File: config.mk
export PLATFORM = ihp-sg13g2
export DESIGN_NAME = pipe_stage_skid
export DESIGN_NICKNAME = d
export VERILOG_FILES = /design/src/rtl/pipe_stage_skid.sv
export SDC_FILE = /design/constraint.sdc
export NUM_CORES = 1
export LEC_CHECK = 0
export ABC_AREA = 1
export BUFFER_PORTS_ARGS = -buffer_cell sg13g2_buf_4
export CAP_MARGIN = 20
export CORE_AREA = 20 20 249 275
export DETAILED_ROUTE_END_ITERATION = 6
export DIE_AREA = 0 0 269 295
export HOLD_SLACK_MARGIN = 0.12
export PLACE_DENSITY = 0.69
export SLEW_MARGIN = 10
export SYNTH_ARGS = -nofsm -noshare
export SYNTH_HDL_FRONTEND = slang
export SYNTH_SLANG_ARGS = --single-unit
File: constraint.sdc
create_clock -name clock -period 1.3 [get_ports clock]
set_input_delay 0.26 -clock clock [delete_from_list [all_inputs] [get_ports clock]]
set_output_delay 0.26 -clock clock [all_outputs]
set_load 0.01 [all_outputs]
File: src/rtl/pipe_stage_skid.sv
// pipe_stage_skid: two-entry skid-buffered pipeline register with a valid/ready
// handshake on both sides, flush-to-bubble, and a ctrl bundle that reads as zero
// whenever the stage is empty.
//
// Ports:
//   clock, reset_n          rising-edge clock, asynchronous active-low reset
//   flush                   discard every held entry and any entry offered this cycle
//   in_valid/in_ready       upstream handshake; in_ready comes straight from a flop
//   in_ctrl/in_data         upstream control and data bundles
//   out_valid/out_ready     downstream handshake
//   out_ctrl/out_data       main entry; out_ctrl is forced to zero when !out_valid
//   occupancy               number of entries held (0, 1 or 2)
//   stall_cnt, flush_cnt    saturating performance counters, present only when
//                           PIPE_STAGE_PERF_EN is defined
module pipe_stage_skid #(
  parameter int unsigned CTRL_W              = 16,
  parameter int unsigned DATA_W              = 128,
  parameter bit          CLEAR_DATA_ON_FLUSH = 1'b1
) (
  input  logic              clock,
  input  logic              reset_n,
  input  logic              flush,
  input  logic              in_valid,
  output logic              in_ready,
  input  logic [CTRL_W-1:0] in_ctrl,
  input  logic [DATA_W-1:0] in_data,
  output logic              out_valid,
  input  logic              out_ready,
  output logic [CTRL_W-1:0] out_ctrl,
  output logic [DATA_W-1:0] out_data,
  output logic [1:0]        occupancy
`ifdef PIPE_STAGE_PERF_EN
  ,
  output logic [31:0]       stall_cnt,
  output logic [31:0]       flush_cnt
`endif
);

  localparam int unsigned CNT_W = 32;

  logic              main_valid, main_valid_nxt;
  logic              skid_valid, skid_valid_nxt;
  logic [CTRL_W-1:0] main_ctrl,  main_ctrl_nxt;
  logic [CTRL_W-1:0] skid_ctrl,  skid_ctrl_nxt;
  logic [DATA_W-1:0] main_data,  main_data_nxt;
  logic [DATA_W-1:0] skid_data,  skid_data_nxt;
  logic              in_ready_q;
  logic              accept;
  logic              drain;

  assign accept = in_valid & in_ready_q;
  assign drain  = main_valid & out_ready;

  // Next-state for both entries; the skid slot is only ever filled while main is full.
  always_comb begin
    main_valid_nxt = main_valid;
    skid_valid_nxt = skid_valid;
    main_ctrl_nxt  = main_ctrl;
    skid_ctrl_nxt  = skid_ctrl;
    main_data_nxt  = main_data;
    skid_data_nxt  = skid_data;

    if (flush) begin
      main_valid_nxt = 1'b0;
      skid_valid_nxt = 1'b0;
      main_ctrl_nxt  = '0;
      skid_ctrl_nxt  = '0;
      if (CLEAR_DATA_ON_FLUSH) begin
        main_data_nxt = '0;
        skid_data_nxt = '0;
      end
    end else if (!main_valid) begin
      if (accept) begin
        main_valid_nxt = 1'b1;
        main_ctrl_nxt  = in_ctrl;
        main_data_nxt  = in_data;
      end
    end else if (!skid_valid) begin
      if (accept && drain) begin
        main_ctrl_nxt = in_ctrl;
        main_data_nxt = in_data;
      end else if (accept) begin
        skid_valid_nxt = 1'b1;
        skid_ctrl_nxt  = in_ctrl;
        skid_data_nxt  = in_data;
      end else if (drain) begin
        main_valid_nxt = 1'b0;
        main_ctrl_nxt  = '0;
      end
    end else begin
      // Full: in_ready is low, so only a drain can move things.
      if (drain) begin
        main_ctrl_nxt  = skid_ctrl;
        main_data_nxt  = skid_data;
        skid_valid_nxt = 1'b0;
        skid_ctrl_nxt  = '0;
      end
    end
  end

  // State registers; in_ready is precomputed so it never sees out_ready combinationally.
  always_ff @(posedge clock or negedge reset_n) begin
    if (!reset_n) begin
      main_valid <= 1'b0;
      skid_valid <= 1'b0;
      main_ctrl  <= '0;
      skid_ctrl  <= '0;
      main_data  <= '0;
      skid_data  <= '0;
      in_ready_q <= 1'b1;
    end else begin
      main_valid <= main_valid_nxt;
      skid_valid <= skid_valid_nxt;
      main_ctrl  <= main_ctrl_nxt;
      skid_ctrl  <= skid_ctrl_nxt;
      main_data  <= main_data_nxt;
      skid_data  <= skid_data_nxt;
      in_ready_q <= ~skid_valid_nxt;
    end
  end

  assign in_ready  = in_ready_q;
  assign out_valid = main_valid;
  assign out_ctrl  = main_valid ? main_ctrl : '0;
  assign out_data  = main_data;
  // skid_valid implies main_valid, so the pair encodes occupancy directly.
  assign occupancy = {skid_valid, main_valid & ~skid_valid};

`ifdef PIPE_STAGE_PERF_EN
  // Saturating stall and flush counters; unaffected by flush.
  always_ff @(posedge clock or negedge reset_n) begin
    if (!reset_n) begin
      stall_cnt <= '0;
      flush_cnt <= '0;
    end else begin
      if (main_valid && !out_ready && (stall_cnt != '1)) begin
        stall_cnt <= stall_cnt + CNT_W'(1);
      end
      if (flush && main_valid && (flush_cnt != '1)) begin
        flush_cnt <= flush_cnt + CNT_W'(1);
      end
    end
  end
`endif

endmodule

-- Yosys cells after proc, flatten, opt, wreduce, memory -nomap -nowiden
Index checks and enable logic that the tools add are counted.
- flip-flop bits (word level): 291
- bits in latches: 0
- RAM bits: 0
- ROM bits: 0
- memories kept: 0
- add/subtract/negate cells: 0
- multiply operators: 0
- div/mod/pow operators: 0
- order comparisons: 0
- equality and inequality tests: 7
- shifts and indexed selects: 0
- mux-type cells: 34
- bitwise operators: 5
- reduce and logical (&&, ||, !) cells: 10
- operators with widths (cell ; count):
    2-to-1 mux 128 bit ; 10
    2-to-1 mux 16 bit ; 13
    AND reduction 4 bit ; 3
    2-to-1 mux 1 bit ; 11
    nonzero test 3 bit ; 2
    inequality test 5 x 4 -> 1 bit (second input constant) ; 1
    nonzero test 5 bit ; 1
    inequality test 2 bit (second input constant) ; 2
    inequality test 4 x 2 -> 1 bit (second input constant) ; 1
    inequality test 4 x 3 -> 1 bit (second input constant) ; 1
    nonzero test 2 bit ; 2
    bitwise AND 1 bit ; 3
    inequality test 3 x 2 -> 1 bit (second input constant) ; 1
    inequality test 3 bit (second input constant) ; 1
    AND reduction 3 bit ; 1
    NOT 1 bit ; 2
    logical AND 1 bit ; 1

-- Logic depth before layout (Yosys ltp)
Gate-level depths: netlist of the first run.
- depth in word-level cells: 7
- depth in mapped cells: 13
- depth with buffers taken out: 8

-- Worst setup path before layout of the first run
OpenSTA, ideal clock, no wires.
- path type: in2reg
- from: in flush
- to: reg main_data[100] (netlist: out_data[100])
- library setup time: 0.127 ns
- arrival time: 1.022 ns
- required time: 1.173 ns
- setup slack: 0.151 ns
- stages on the path: 13
- path buffers: 5
- path through: buf_8 -> inv_2 -> nor2b_2 -> nand2_1 -> nand2_2 -> buf_8 -> inv_2 -> nand2_2 -> buf_8 -> buf_16 -> buf_16 -> nand2_1 -> o21ai_1
- word-level cells in the longest chain between the ends: 2
- elaborated cells on any way between the ends: 5
- ends and longest elaborated chain (element ; RTL line ; text):
    start: declaration ; 22 ; input logic flush,
    inequality test 4 x 2 -> 1 bit (no line), or another cell as far along ; - ;
    AND reduction 3 bit (no line) ; - ;
    end signal: assignment ; 116 ; main_data <= main_data_nxt;
    end: declaration ; 45 ; logic [DATA_W-1:0] main_data, main_data_nxt;
Several ways; a longest one is shown, not always the timed one.
A chain may end at the register's enable or synchronous reset.

-- Worst setup path in the final report of the first run
- from: reg main_valid (netlist: out_valid)
- to: reg main_data[81] (netlist: out_data[81])
- word-level cells in the longest chain between the ends: 4
- elaborated cells on any way between the ends: 8
- ends and longest elaborated chain (element ; RTL line ; text):
    start: declaration ; 41 ; logic main_valid, main_valid_nxt;
    start signal: assignment ; 112 ; main_valid <= main_valid_nxt;
    bitwise AND 1 bit ; 52 ; assign drain = main_valid & out_ready;
    logical AND 1 bit ; 79 ; if (accept && drain) begin
    inequality test 4 x 2 -> 1 bit (no line) ; - ;
    AND reduction 3 bit (no line) ; - ;
Several ways; a longest one is shown, not always the timed one.

==> run_results.csv, run 1 <==
group,metric,value,unit
layout,diodes,0,
logic_synthesis,syn_area_per_cell,17.00,um2
layout,area_delta_synth_final,31.65,%
routing,drt-metal2-wl,30080,um
power,p_leak,1744,nW
logic_synthesis,yosysSeqAreaShare,55.66,%
die,die_width,269,um
clock_network,clockBufferDepth,3,
setup_path,crit_end,"out_data[81]",
logic_synthesis,synth_cell_types,21,
routing,firstDrtPassIters,4,
layout,fill_cells,2903,
logic_synthesis,ys_seq_elements,291,
placement,hpwl,44920,um
logic_synthesis,synth_top_area_share,55.66,%
setup_path,r2r_cells,11,
clock_network,cts_buffers,46,
timing,fmax,0.8037,GHz
logic_synthesis,yosys.area.top_type,"dfrbpq_1",
logic_synthesis,synth_flop_cell,"dfrbpq_1",
timing,slew_viol_final,0,
die,dieArea,79360,um2
global_route,grt_max_degree,9,
timing,setup_violations,0,
outcome,status,"completed",
routing,routed_via_density,5.704,
routing,routedWlPerCell,26.89,um
routing,vias,11840,
die,core,57000,um2
logic_synthesis,synth_cells,1507,
logic_synthesis,synth.cell_area,25610,um2
setup_path,slowest_stage,"dfrbpq_2",
layout,drive_above_1_share,24.08,%
routing,wl,55830,um
setup_path,crit_fanout,8,
placement,dp_cells,2004,
setup_path,start_kind,"flip-flop",
logic_synthesis,synth.most_common_cell,"nand2_1",
die,initial_utilization,44.94,%
setup_path,worstPathCellList,"nand2_2 -> buf_8 -> nand2_1 -> nand2_2 -> inv_2 -> nand2_2 -> buf_16 -> buf_16 -> buf_8 -> buf_4 -> o21ai_1",
clock_network,clk_latency,0.31,ns
global_route,antenna_found_initial,0,
routing,drt_iter0_drc,520,
timing,drv_fanout,0,
clock_network,cts_tree,"done",
timing,fin_worst_skew,0.009781,ns
setup_path,slowest_delay,0.22,ns
clock_network,cts.sinks,291,
power,pwr_density_cell,722.1,nW/um2
timing,slew-limit-headroom,90.82,%
setup_path,crit_type,"flip-flop to flip-flop",
die,io_pins,297,
global_route,gr-total-overflow,0,
global_route,grt_use_total,9.051,%
timing,min_period_over_period,95.72,%
logic_synthesis,yosysWarnings,1,
hold_path,hold_class,"input pin to flip-flop",
routing,drc,0,
setup_path,end_kind,"flip-flop",
setup_path,cp.arrival,1.41,ns
logic_synthesis,synth_nets,1656,
layout,seq_area,14260,um2
logic_synthesis,synth_commonest_cells,"nand2_1, dfrbpq_1, o21ai_1, nor2_1, a21o_1",
setup_path,crit_start,"out_valid",
setup_path,r2r_start,"out_valid",
setup_path,r2r_setup_slack,0.06,ns
timing,hold_viol,0,
routing,ant_nets,0,
flow_run,drv_cap,0,
die,nWellTaps,0,
routing,routed-wl-metal3,24950,um
placement,place_congestion,0.5647,
clock_network,htreeDepth,3,
timing,tightest_slew,0.2301,ns
die,rows,66,
setup_path,cp_common_cell,"nand2_2",
global_route,grt_pass1_wl,85450,um
placement,port_buffers,296,
logic_synthesis,netlist_top_cells_area,"dfrbpq_1, nand2_1, o21ai_1",
die,die_h,295,um
layout,fin_nets,2223,
placement,dp_slack,-0.1269,ns
timing,setup_slack,0.05570,ns
clock_network,root_buffer,"buf_8",
layout,stdcell_count,2076,
setup_path,crit_required,1.46,ns
layout,multi_input_area,9117,um2
setup_path,timing.rr.end,"out_data[81]",
timing,period_needed,1.244,ns
clock_network,clk_pin_slew,0.03,ns
routing,dr_wl_metal4,804,um
power,vdd_drop_max,0.01286,V
global_route,grt_pass1_vias,12440,
-- area by class of cell --
class                      count  area share (%)
multi-input combinational   1072           27.04
sequential                   291           42.29
clock buffer                  50           6.145
inverter                      24          0.3982
timing repair buffer         639           24.13
-- layout by cell type (no fill, tap or decap), drive strengths merged, types with 17 or more instances in the layout --
cell type	n
nand2	462
o21ai	276
nor2b	17
a21o	128
dlygate4sd3	18
inv	24
buf	671
dfrbpq	291
a21oi	18
nor2	152
-- power breakdown --
group / switching (mW) / total, mW / internal, mW
sequential: 0.374 / 13.7 / 13.3
combinational: 1.36 / 2.92 / 1.56
clock: 2.64 / 7.71 / 5.07
total: 4.37 / 24.3 / 20.0
-- worst max-delay path, delay by kind of cell (launching register included) --
kind / cells / cell delay, ns
DFF: 1 / 0.22
buffers and inverters: 6 / 0.48
and+or+nand+nor: 4 / 0.29
AOI/OAI and AO/OA: 1 / 0.11
-- cell families after synthesis --
group | count (synthesis) | synth area share, %
and+or+nand+nor | 650 | 18.80
buffers and inverters | 144 | 8.784
AOI/OAI and AO/OA | 422 | 16.76
DFF | 291 | 55.66
-- repair_timing --
| action | in CTS | in global routing |
|---|---|---|
| pin swaps | 0 | 1 |
| setup buffers | 0 | 4 |
| hold endpoints to repair | 29 | 2 |
| hold buffers | 16 | 2 |
| resized for setup | 5 | 9 |
| endpoints found under the setup margin | 24 | 41 |
-- sequential cells by signal, summed over array words and instances, names as in the netlist --
signal / flops
out_data: 128
main_ctrl: 16
in_ready: 1
skid_valid: 1
skid_ctrl: 16
skid_data: 128
out_valid: 1
-- stage by stage --
stage | cell area, um2 | TNS [ns] | hold slack, ns | power (mW) | utilization [%]
6_report | 33720 | 0 | 0.1485 | 24.35 | 59.16
5_1_grt | 33720 | -0.05292 | 0.1228 | 25.04 | 59.16
4_1_cts | 33600 | 0 | 0.1239 | 24.42 | 58.95
3_3_place_gp | 31240 | -0.07410 | 0.2741 | 16.60 | 54.80
2_1_floorplan | 25610 | 0 | 0.2649 | 15.18 | -
3_5_place_dp | 31260 | -2.001 | 0.2783 | 16.67 | 54.84
-- layer usage --
layer | track usage (%) | share of wire [%] | vias to the layer above
Metal1 | - | - | 6294
Metal2 | 22.18 | 54 | 5399
Metal3 | 14.82 | 45 | 148
Metal4 | 0 | 1.4 | 0
Metal5 | 0 | 0 | -
-- how the worst min path moves through the flow --
stage / depth (start not counted) / slack [ns] / end / from
after floorplan: 2 / 0.26 / skid_ctrl[0] / skid_ctrl[0]
after global placement: 2 / 0.27 / skid_ctrl[2] / skid_ctrl[2]
after detailed placement: 2 / 0.28 / skid_ctrl[0] / skid_ctrl[0]
after CTS: 3 / 0.12 / skid_data[111] / in_data[111]
after global routing: 3 / 0.12 / skid_data[111] / in_data[111]
final: 3 / 0.15 / skid_ctrl[15] / in_ctrl[15]
Note: power is estimated with default switching activity, not from simulation.
==> run 2, diff against run 1 <==
--- a/config.mk
+++ b/config.mk
@@ -5,14 +5,13 @@
 export SDC_FILE = /design/constraint.sdc
 export NUM_CORES = 1
 export LEC_CHECK = 0
-export ABC_AREA = 1
 export BUFFER_PORTS_ARGS = -buffer_cell sg13g2_buf_4
 export CAP_MARGIN = 20
-export CORE_AREA = 20 20 249 275
+export CORE_AREA = 20 20 225 248
 export DETAILED_ROUTE_END_ITERATION = 6
-export DIE_AREA = 0 0 269 295
+export DIE_AREA = 0 0 245 268
 export HOLD_SLACK_MARGIN = 0.12
-export PLACE_DENSITY = 0.69
+export PLACE_DENSITY = 0.83
 export SLEW_MARGIN = 10
 export SYNTH_ARGS = -nofsm -noshare
 export SYNTH_HDL_FRONTEND = slang
==> run_results.csv, run 2 <==
group,metric,value,unit
setup_path,cp.arrival,1.45,ns
timing,hold_viol,0,
setup_path,start_kind,"flip-flop",
logic_synthesis,synth_top_area_share,56.05,%
clock_network,cts.sinks,291,
logic_synthesis,synthXorXnorAreaFrac,0,%
logic_synthesis,synth_cell_types,24,
die,die_width,245,um
clock_network,cts_tree,"done",
timing,fin_worst_skew,0.005772,ns
die,core,45600,um2
logic_synthesis,synth.cell_area,25430,um2
layout,layout_commonest_cell,"nand2_1",
logic_synthesis,yosysSeqAreaShare,56.05,%
layout,stdcell_count,2041,
timing,slew-limit-headroom,89.44,%
layout,utilization,76.58,%
routing,routed_via_density,6.314,
logic_synthesis,synth.most_common_cell,"nand2_1",
die,initial_utilization,55.77,%
logic_synthesis,ys_seq_elements,291,
routing,drt_iter0_drc,901,
die,io_pins,297,
logic_synthesis,synth_comb_area_leader,"simple AND/OR/NAND/NOR gates",
power,pwr_density_cell,661.8,nW/um2
layout,diodes,0,
timing,setup_violations,0,
layout,final_cell_mix,"nand2_1, buf_4, dfrbpq_1",
setup_path,crit_fanout,8,
timing,tightest_slew,0.2647,ns
routing,drc,0,
timing,min_period_over_period,97.85,%
routing,routedWlPerCell,31.72,um
timing,period_needed,1.272,ns
placement,port_buffers,296,
timing,rsz0062_at_grt,"yes",
global_route,gr-total-overflow,0,
layout,drive_above_1_share,24.15,%
global_route,grt_use_total,12.41,%
outcome,status,"completed",
logic_synthesis,synth_compound_area_share,11.30,%
die,nWellTaps,0,
routing,wl,64740,um
global_route,grt_pass1_vias,12690,
layout,multi_input_area,9634,um2
placement,dp_cells,1893,
timing,slew_viol_final,0,
power,vdd_drop_max,0.01203,V
layout,fin_nets,2188,
setup_path,crit_type,"flip-flop to flip-flop",
logic_synthesis,syn_area_per_cell,17.41,um2
global_route,grt_max_degree,9,
layout,fill_cells,1694,
logic_synthesis,yosys.area.top_type,"dfrbpq_1",
clock_network,root_buffer,"buf_8",
routing,vias,12890,
logic_synthesis,yosysWarnings,1,
die,dieArea,65660,um2
setup_path,r2r_cells,8,
logic_synthesis,synth_commonest_cells,"nand2_1, dfrbpq_1, a21oi_1, mux2_1, buf_1",
routing,firstDrtPassIters,5,
logic_synthesis,yosys.area_share.simple,17.41,%
clock_network,cts_buffers,46,
setup_path,crit_required,1.47,ns
timing,fmax,0.7862,GHz
clock_network,clk_latency,0.30,ns
die,rows,59,
clock_network,clockBufferDepth,3,
clock_network,htreeDepth,3,
layout,area_delta_synth_final,37.31,%
logic_synthesis,synth_flop_cell,"dfrbpq_1",
power,p_leak,1028,nW
timing,drv_fanout,0,
flow_run,drv_cap,0,
placement,place_congestion,0.5912,
routing,ant_nets,0,
global_route,grt_pass1_wl,95600,um
hold_path,hold_class,"input pin to flip-flop",
logic_synthesis,synth_cells,1461,
die,die_h,268,um
global_route,antenna_found_initial,0,
setup_path,end_kind,"flip-flop",
logic_synthesis,synth_nets,1610,
placement,hpwl,45840,um
logic_synthesis,synth.area.mux_share,9.132,%
clock_network,clk_pin_slew,0.03,ns
hold_path,hold_depth,3,
logic_synthesis,netlist_top_cells_area,"dfrbpq_1, nand2_1, a21oi_1",
layout,seq_area,14260,um2
run 2: cell types whose count changed after synthesis, sizes merged, moves of 17 or more:
cell,previous run,this run
a21oi,18,275
o21ai,276,20
nor2,152,18
mux2,0,128
a21o,128,1
nand2,462,531
a22oi,0,17
and2,0,17
run 2: worst paths after layout:
kind                                from              to  slack [ns]
max                            out_valid    out_data[40]        0.03
min                         in_data[125]  skid_data[125]        0.14
max reg2reg                    out_valid    out_data[40]        0.03
min reg2reg                skid_data[57]   skid_data[57]        0.29
max in group asynchronous        reset_n    out_data[64]        0.59
min in group asynchronous        reset_n    out_data[81]        0.22
run 2: worst max-delay path, cell delays in order, from the launching register on:
cell and delay [ns]:
dfrbpq_2 0.22, nand2_2 0.05, buf_2 0.12, buf_8 0.12, buf_1 0.10, buf_2 0.13
nand2_1 0.09, a21oi_1 0.16, mux2_1 0.16
run 2: timing repair:
item | CTS | global route
resized for setup | 5 | 10
pin swaps | 1 | 2
endpoints found under the hold margin | 77 | 17
setup buffers | 1 | 3
hold buffers | 77 | 17
setup endpoints to repair | 18 | 26
run 2: kinds of logic (layout without fill, tap and decap cells):
kind of cell | Yosys count | after routing
simple gates | 589 | 589
mux | 128 | 128
flops | 291 | 291
buf+inv | 140 | 720
compound gates | 313 | 313
run 2: layout make-up:
class                           count  area share [%]
Timing Repair Buffer              650           25.34
Sequential cell                   291           40.83
Multi-Input combinational cell   1030           27.59
Clock buffer                       50           5.933
Inverter                           20          0.3117
run 2: through the flow:
step	hold WS [ns]	setup slack, ns	power, mW	area, um2	TNS [ns]
2_1_floorplan	0.2755	0.2326	13.87	25430	0
3_3_place_gp	0.2821	0.03803	15.12	31210	0
3_5_place_dp	0.2865	-0.1109	15.18	31230	-0.9261
4_1_cts	0.1205	0.01595	22.95	34580	0
5_1_grt	0.1203	-0.03931	23.58	34920	-0.04532
6_report	0.1394	0.02801	23.11	34920	0
run 2: routing by layer:
layer	up-vias	wire length (um)	global-route usage (%)	share of wire, %
Metal1	6219	-	-	-
Metal2	6150	35640	33.15	55
Metal3	509	26210	17.92	40
Metal4	8	2851	0.3180	4.4
Metal5	-	28	0	0.043
run 2: where the power goes:
part | switching [mW] | total [mW] | internal (mW)
registers | 0.237 | 13.0 | 12.8
logic | 1.04 | 2.38 | 1.34
clock network | 2.66 | 7.73 | 5.07
total | 3.93 | 23.1 | 19.2
